File: src/rtl/md_hilo_sched.sv
// md_hilo_sched: multi-cycle MULT/MULTU/DIV/DIVU sequencer beside EX.
// Holds the pipeline while an operation runs, then presents {HI, LO}
// for exactly one cycle so the HI/LO register is written once per op.
//
//   state  | meaning
//   -------+---------------------------------------------------------
//   IDLE   | waiting; a valid md_start latches operands and stalls
//   MUL    | product already registered; counting out MUL_LAT cycles
//   DIV    | restoring divide, one quotient bit per cycle, WIDTH cycles
//   DONE   | result_valid pulse, stall released, back to IDLE next
module md_hilo_sched #(
   parameter int WIDTH   = 32,
   parameter int MUL_LAT = 2
) (
   input  logic             clk,
   input  logic             rst,
   input  logic             md_start,
   input  logic             mul_or_div,
   input  logic             md_is_sign,
   input  logic [WIDTH-1:0] src_a,
   input  logic [WIDTH-1:0] src_b,
   input  logic             flush,
   output logic             md_stall,
   output logic             result_valid,
   output logic [WIDTH-1:0] hi_out,
   output logic [WIDTH-1:0] lo_out,
   output logic             busy
);

   localparam int CNT_MAX = (WIDTH > MUL_LAT) ? WIDTH : MUL_LAT;
   localparam int CNT_W   = $clog2(CNT_MAX + 1);

   typedef enum logic [1:0] {
      S_IDLE = 2'd0,
      S_MUL  = 2'd1,
      S_DIV  = 2'd2,
      S_DONE = 2'd3
   } state_t;

   state_t state_q, state_d;

   logic [CNT_W-1:0]   cnt_q, cnt_d;
   logic [WIDTH-1:0]   a_q, a_d;        // raw dividend, kept for sign and div-by-zero
   logic [WIDTH-1:0]   b_q, b_d;        // raw divisor, kept for sign and zero test
   logic               sign_q, sign_d;
   logic [2*WIDTH-1:0] prod_q, prod_d;
   logic [WIDTH-1:0]   quo_q, quo_d;    // dividend magnitude shifting out, quotient shifting in
   logic [WIDTH:0]     rem_q, rem_d;
   logic [WIDTH-1:0]   dvs_q, dvs_d;    // divisor magnitude
   logic [WIDTH-1:0]   hi_q, hi_d;
   logic [WIDTH-1:0]   lo_q, lo_d;

   logic               start_ok;
   logic               cnt_zero;
   logic [WIDTH:0]     ext_a, ext_b;
   logic [2*WIDTH-1:0] prod_calc;
   logic [WIDTH-1:0]   abs_a, abs_b;
   logic [WIDTH+1:0]   div_shift;
   logic               div_ge;
   logic [WIDTH:0]     rem_nx;
   logic [WIDTH-1:0]   quo_nx;
   logic               neg_quo, neg_rem;
   logic               raw_stall;

   assign start_ok = md_start & ~flush;
   assign cnt_zero = (cnt_q == '0);

   // Operand preparation for both units, evaluated on the raw inputs at issue.
   always_comb begin
      ext_a     = {md_is_sign & src_a[WIDTH-1], src_a};
      ext_b     = {md_is_sign & src_b[WIDTH-1], src_b};
      prod_calc = (2*WIDTH)'($signed({{(WIDTH+1){ext_a[WIDTH]}}, ext_a}) *
                             $signed({{(WIDTH+1){ext_b[WIDTH]}}, ext_b}));
      abs_a     = (md_is_sign && src_a[WIDTH-1]) ? -src_a : src_a;
      abs_b     = (md_is_sign && src_b[WIDTH-1]) ? -src_b : src_b;
   end

   // One restoring-divide iteration on the current partial remainder.
   always_comb begin
      div_shift = {rem_q, quo_q[WIDTH-1]};
      div_ge    = (div_shift >= {2'b00, dvs_q});
      rem_nx    = div_ge ? (WIDTH+1)'(div_shift - {2'b00, dvs_q})
                         : (WIDTH+1)'(div_shift);
      quo_nx    = {quo_q[WIDTH-2:0], div_ge};
      neg_quo   = sign_q & (a_q[WIDTH-1] ^ b_q[WIDTH-1]);
      neg_rem   = sign_q & a_q[WIDTH-1];
   end

   // State register.
   always_ff @(posedge clk or posedge rst) begin
      if (rst) state_q <= S_IDLE;
      else     state_q <= state_d;
   end

   // Next-state logic; flush drops any running or finished op back to IDLE.
   always_comb begin
      state_d = state_q;
      case (state_q)
         S_IDLE: if (start_ok) state_d = mul_or_div ? S_MUL : S_DIV;
         S_MUL: begin
            if (flush)         state_d = S_IDLE;
            else if (cnt_zero) state_d = S_DONE;
         end
         S_DIV: begin
            if (flush)         state_d = S_IDLE;
            else if (cnt_zero) state_d = S_DONE;
         end
         S_DONE:  state_d = S_IDLE;
         default: state_d = S_IDLE;
      endcase
   end

   // Output decode; stall is released in the flush cycle and during reset.
   always_comb begin
      raw_stall    = 1'b0;
      result_valid = 1'b0;
      busy         = (state_q != S_IDLE);
      case (state_q)
         S_IDLE:  raw_stall = md_start;
         S_MUL:   raw_stall = 1'b1;
         S_DIV:   raw_stall = 1'b1;
         S_DONE:  result_valid = ~flush;
         default: raw_stall = 1'b0;
      endcase
      md_stall = raw_stall & ~flush & ~rst;
   end

   assign hi_out = hi_q;
   assign lo_out = lo_q;

   // Datapath next values: latch at issue, iterate, and load HI/LO on the last cycle.
   always_comb begin
      cnt_d  = cnt_q;
      a_d    = a_q;
      b_d    = b_q;
      sign_d = sign_q;
      prod_d = prod_q;
      quo_d  = quo_q;
      rem_d  = rem_q;
      dvs_d  = dvs_q;
      hi_d   = hi_q;
      lo_d   = lo_q;
      case (state_q)
         S_IDLE: begin
            if (start_ok) begin
               a_d    = src_a;
               b_d    = src_b;
               sign_d = md_is_sign;
               prod_d = prod_calc;
               quo_d  = abs_a;
               rem_d  = '0;
               dvs_d  = abs_b;
               cnt_d  = mul_or_div ? CNT_W'(MUL_LAT - 1) : CNT_W'(WIDTH - 1);
            end
         end
         S_MUL: begin
            if (!flush) begin
               if (cnt_zero) begin
                  hi_d = prod_q[2*WIDTH-1:WIDTH];
                  lo_d = prod_q[WIDTH-1:0];
               end else begin
                  cnt_d = cnt_q - 1'b1;
               end
            end
         end
         S_DIV: begin
            if (!flush) begin
               quo_d = quo_nx;
               rem_d = rem_nx;
               if (cnt_zero) begin
                  // Divide by zero reports the raw dividend and an all-ones quotient.
                  if (b_q == '0) begin
                     lo_d = '1;
                     hi_d = a_q;
                  end else begin
                     lo_d = neg_quo ? -quo_nx : quo_nx;
                     hi_d = neg_rem ? -rem_nx[WIDTH-1:0] : rem_nx[WIDTH-1:0];
                  end
               end else begin
                  cnt_d = cnt_q - 1'b1;
               end
            end
         end
         default: ;
      endcase
   end

   // Datapath registers.
   always_ff @(posedge clk or posedge rst) begin
      if (rst) begin
         cnt_q  <= '0;
         a_q    <= '0;
         b_q    <= '0;
         sign_q <= 1'b0;
         prod_q <= '0;
         quo_q  <= '0;
         rem_q  <= '0;
         dvs_q  <= '0;
         hi_q   <= '0;
         lo_q   <= '0;
      end else begin
         cnt_q  <= cnt_d;
         a_q    <= a_d;
         b_q    <= b_d;
         sign_q <= sign_d;
         prod_q <= prod_d;
         quo_q  <= quo_d;
         rem_q  <= rem_d;
         dvs_q  <= dvs_d;
         hi_q   <= hi_d;
         lo_q   <= lo_d;
      end
   end

endmodule

File: config.mk
export PLATFORM = ihp-sg13g2
export DESIGN_NAME = md_hilo_sched
export DESIGN_NICKNAME = d
export VERILOG_FILES = /design/src/rtl/md_hilo_sched.sv
export SDC_FILE = /design/constraint.sdc
export NUM_CORES = 2
export LEC_CHECK = 0
export BUFFER_PORTS_ARGS = -buffer_cell sg13g2_buf_2
export CAP_MARGIN = 15
export CORE_MARGIN = 20
export CORE_UTILIZATION = 26
export CTS_BUF_LIST = sg13g2_buf_8
export DETAILED_ROUTE_END_ITERATION = 6
export GPL_TIMING_DRIVEN = 0
export RECOVER_POWER = 50
export SLEW_MARGIN = 20
export SYNTH_ARGS = -nofsm -noshare
export SYNTH_HDL_FRONTEND = slang
export SYNTH_SLANG_ARGS = --single-unit
File: constraint.sdc
create_clock -name clk -period 5.3 [get_ports clk]
set_input_delay 0.265 -clock clk [delete_from_list [all_inputs] [get_ports clk]]
set_output_delay 0.265 -clock clk [all_outputs]
set_load 0.02 [all_outputs]
; ---- Word-level counts from Yosys, hierarchy flattened
; Cells that the tools add are included.
[totals]
wordCells = 90
inputBits = 70
regBits = 298
output_inout_bits = 67
[classes]
n_addsub = 6
multipliers = 1
reduce_logical = 15
mux = 35
order_cmp = 1
eq_ne = 11
n_bitwise = 10
[op_table]
columns = op, n
row1 = 32-bit 2-to-1 mux, 16
row2 = 32-bit case mux with 2 select lines, 3
row3 = 32-bit negator, 4
row4 = 33-bit 2-to-1 mux, 3
row5 = 33-bit case mux with 2 select lines, 1
row6 = 33-bit by 33-bit multiplier with 64-bit output, 1
row7 = 34-bit by 32-bit greater-or-equal comparator with 1-bit output, 1
row8 = 33-bit by 32-bit subtractor with 33-bit output, 1
row9 = 32-bit logical NOT, 1
row10 = 6-bit 2-to-1 mux, 3
row11 = "2-bit inequality test, second input constant", 7
row12 = 6-bit case mux with 2 select lines, 1
row13 = 2-bit 2-to-1 mux, 4
row14 = 2-bit nonzero test, 4
row15 = 1-bit bitwise AND, 7
row16 = 6-bit logical NOT, 1
row17 = 2-bit case mux with 3 select lines, 1
row18 = "6-bit by 1-bit subtractor with 6-bit output, second input constant", 1
row19 = 5-bit 2-to-1 mux, 1
row20 = 5-bit AND reduction, 1
row21 = "2-bit equality test, second input constant", 2
row22 = 2-bit AND reduction, 2
row23 = 4-bit AND reduction, 1
row24 = "3-bit by 1-bit inequality test with 1-bit output, second input constant", 1
row25 = 9 further kinds, 11

; ---- Logic depth before layout (Yosys ltp)
[depth]
word_depth = 8
ltp_mapped = 46
ltp_nobuf = 33

; ---- Worst setup path after synthesis
; No wires, ideal clock.
[synth_path]
kind = in2reg
from = input port src_a[8]
to = register prod_q[62]
arrival_ns = 4.747
cell_stages = 38
n_path_buf = 5
path_slack_ns = 0.426
setup_time_ns = 0.126
required_ns = 5.174
cell_sequence = buf_4 -> buf_16 -> nand2_1 -> xor2_1 -> xor2_1 -> xnor2_1 -> xnor2_1 -> xor2_1 -> a21oi_1 -> xnor2_1 -> xnor2_1 -> xnor2_1 -> xnor2_1 -> buf_2 -> mux2_1 -> a221oi_1 -> a21o_1 -> nand3_1 -> (+2 left out) -> buf_8 -> a221oi_1 -> o21ai_1 -> a21o_2 -> a221oi_1 -> or4_1 -> and4_2 -> o21ai_1 -> a21oi_2 -> o21ai_1 -> a21o_2 -> a22oi_1 -> a221oi_1 -> nor3_2 -> nor2_2 -> o21ai_1 -> xnor2_1 -> o21ai_1
[synth_via]
elab_chain_cells = 1
[synth_lines]
columns = element, line_no
row1 = from (decl), 20  ; input logic [WIDTH-1:0] src_a,
row2 = 33-bit by 33-bit multiplier with 64-bit output, 72  ; prod_calc = (2*WIDTH)'($signed({{(WIDTH+1){ext_a[WIDTH]}}, ext_a}) *
row3 = to (signal assigned), 206  ; prod_q <= prod_d;
row4 = to (decl), 46  ; logic [2*WIDTH-1:0] prod_q, prod_d;
; Every way passes these cells.
; A chain may end at the register's enable or synchronous reset.

; ---- Worst setup path in the final report
[layout_path]
from = input port src_a[1]
to = register prod_q[17]
; The elaborated chain is that of the path after synthesis.

==> metrics.md <==
| Metric | Value |
|---|---|
| Outcome | `finished, violations left` |
| Slew Viols, Final | `0` |
| Startpoint type of the worst setup path | `input pin` |
| GRT Total Usage | `10.1%` |
| Net count, final | `13200` |
| Placeable Area | `518000 sq um` |
| Number of cells produced by synthesis | `11900` |
| Layout Area Growth over Synthesis | `12.0%` |
| Number of detailed-routing iterations run before antenna repair | `6` |
| H-Tree Depth | `3` |
| Worst setup startpoint | `src_a[1]` |
| Antenna violations before repair | `3` |
| Height of the chip | `761 microns` |
| Cell family contributing the most delay on the critical path | `buffers and inverters` |
| Number of buffers created by CTS | `47` |
| WL per Instance | `37.1 microns` |
| Critical Path Slowest Stage Cell | `sg13g2_xnor2_1` |
| DRC violations left | `0` |
| Headroom to the max-slew limit | `71.1%` |
| Maximum clock insertion buffer count | `3` |
| Maximum achievable frequency | `154 MHz` |
| Library cells used by synthesis | `42` |
| Classification of the worst setup path | `input pin to flop` |
| DIE AREA | `580000 sq um` |
| Metal3 wire length | `220000 microns` |
| Clock latency of the later-clocked register in the worst-skew pair | `310 ps` |
| Arrival time of data at the critical path endpoint | `6660 ps` |
| Max-fanout violation count | `0` |
| Share of the synthesized area in compound gates (AO/OA/AOI/OAI) | `20.0%` |
| Beginning of the worst register-to-register path | `b_q[0]` |
| Count of buffers from port buffering | `71` |
| Final period utilization | `122%` |
| Clk sinks | `297` |
| Via count of the first global-routing pass | `80000` |
| FF+latch count, synth | `297` |
| First-pass GRT wire length | `658000 microns` |
| Final core occ | `29.3%` |
| Syn nets | `12000` |
| Top-area cell type share of the netlist area | `19.4%` |
| Total congestion overflow | `0` |
| Clock period minus worst slack | `6480 ps` |
| Leading area contributor after synthesis | `sg13g2_xnor2_1` |
| Final RePlAce weighted congestion | `0.597` |
| Highest Signal Layer | `Metal5` |
| Endpoint type of the worst setup path | `flop` |
| # setup viols final | `37` |
| Seq/Total Area, Yosys | `10.8%` |
| Peak per-stage delay on the critical path | `460 ps` |
| CP most frequent cell | `sg13g2_buf_1` |
| Leading cell types in the layout, fill and taps excluded | `sg13g2_nand2_1 (1889), sg13g2_xnor2_1 (1806), sg13g2_buf_1 (1550)` |
| Number of failing hold endpoints at the final stage | `0` |
| Top-level port count | `137` |
| Violations in the final reports | `negative setup slack` |
| Unrepaired setup endpoints after global routing | `true` |
| Share of layout cells above drive strength 1 | `10.7%` |
| Metal4 routed wirelength | `60500 microns` |
| Post-detailed-routing wire length | `487000 microns` |
| Clock skew after layout | `16.3 ps` |
| Most common cell after layout, fill and taps aside | `sg13g2_nand2_1` |
| Largest net degree at the start of global routing | `9` |
| Final worst slack | `-1180 ps` |
| Post-route Metal2 wirelength | `186000 microns` |
| Total cell area at the placement stage | `141000 sq um` |
| Routed via count divided by cell count | `6.77` |
| TritonCTS clock tree | `built` |
| Origin of the worst min-delay path | `flush` |
| CTS clock-pin slew for the worst setup and hold paths | `40 ps` |
| Worst slew pin tran | `725 ps` |
| Root buffer cell | `sg13g2_buf_8` |
| Horizontal extent of the die | `761 microns` |
| Area of all placed cells without fillers | `152000 sq um` |
| Number of DRC markers in iteration 0 | `8745` |
| # Taps | `0` |
| Basic-gate share of the synthesized area counting and, or, nand and nor cells | `28.4%` |
| Warnings, synthesis | `1` |
| Total negative setup slack | `-16450 ps` |
| Required time at the worst-slack endpoint | `5490 ps` |
| Post-DP HPWL | `416000 microns` |
| Multiplexer share of the synthesized area | `1.30%` |
| Post-synthesis share of cell area spent on xor and xnor gates | `26.1%` |
| Maximum fanout along the worst path | `8` |
| Cell area after synthesis | `135000 sq um` |
| Count of maximum capacitance violations | `0` |
| Antenna violation net count after detailed routing | `0` |
| Count of vias placed by the detailed router | `89000` |
| Initial standard-cell utilization of the core | `26.1%` |
| Largest family of logic cells by synthesized area | `simple AND/OR/NAND/NOR gates` |
| Worst min-delay path class | `input pin to flop` |
| Total buffers and inverters traversed by the critical path | `40` |
| Number of rows in the core area | `190` |
| Cells taking the most area after synthesis | `sg13g2_xnor2_1 (19%), sg13g2_dfrbpq_1 (11%), sg13g2_nand2_1 (10%)` |
| Top_reg_cell synth | `sg13g2_dfrbpq_1` |
| Post-synthesis area per instance | `11.4 sq um` |
tightest hold or removal path, cell delays in order:
cell,delay (ps)
sg13g2_buf_1,80
sg13g2_o21ai_1,100
sg13g2_inv_1,30
through the flow:
stage | std cells | setup slack (ps) | hold WS [ps]
after global routing | 13100 | -1430 | 201
after floorplan | 11900 | 426 | 253
after global placement | 12000 | -2010 | 268
after detailed placement | 12600 | -3390 | 268
final | 13100 | -1180 | 205
after CTS | 12700 | -1690 | 189
area by class of cell:
cell class,instances,area (sq um)
sequential,297,14500
clock buffer,49,1160
fill,35700,366000
antenna,1,5.44
inverter,272,1520
timing repair buffer,1207,13600
multi-input combinational,9836,103000
clock inverter,3,23.6
buffer,1479,17400
state kept, by name, summed over array words and instances, names as in the netlist:
name and flops:
dvs_q 31, prod_q 64, state_q 2, quo_q 32, a_q 32, lo_out 32
b_q 32, hi_out 32, cnt_q 6, rem_q 33, sign_q 1
worst paths after layout:
path                       cells past startpoint         end  slack (ps)
max                                           62  prod_q[17]       -1180
min                                            3    cnt_q[5]         200
max reg2reg                                   47  hi_out[31]        -250
min reg2reg                                    2    cnt_q[5]         280
max in group asynchronous                      7   prod_q[2]        3860
min in group asynchronous                      4   rem_q[30]         590
what timing repair did:
action | CTS | global route
pin swaps | 66 | 454
cloned | 0 | 0
resized for setup | 124 | 962
setup endpoints to repair | 85 | 84
hold buffers | 0 | 0
setup buffers | 46 | 454
per-layer routing:
layer / track usage (%) / vias to the layer above
Metal5: 1.13 / -
Metal4: 1.95 / 1017
Metal2: 20.2 / 40600
Metal1: - / 41700
Metal3: 17.6 / 5798
Yosys cell counts (all sizes together) (95+ instances only):
library cell,n
nand2,1949
xnor2,1806
buf,1491
o21ai,1265
nor2,824
a21oi,738
xor2,626
nand4,310
a21o,305
a22oi,303
dfrbpq,297
and2,291
inv,272
or2,225
nand2b,209
nand3,182
nor3,167
nor2b,143
a221oi,110
mux2,95
logic make-up after synthesis:
kind of cell / Yosys count
AOI/OAI and AO/OA: 2721
xor gates and xnor gates: 2432
buffers and inverters: 1763
DFF: 297
muxes: 96
and+or+nand+nor: 4587
Power is left out: the tool's default activity adds up to more than one toggle a clock period on the data nets, which glitch-free logic cannot reach.
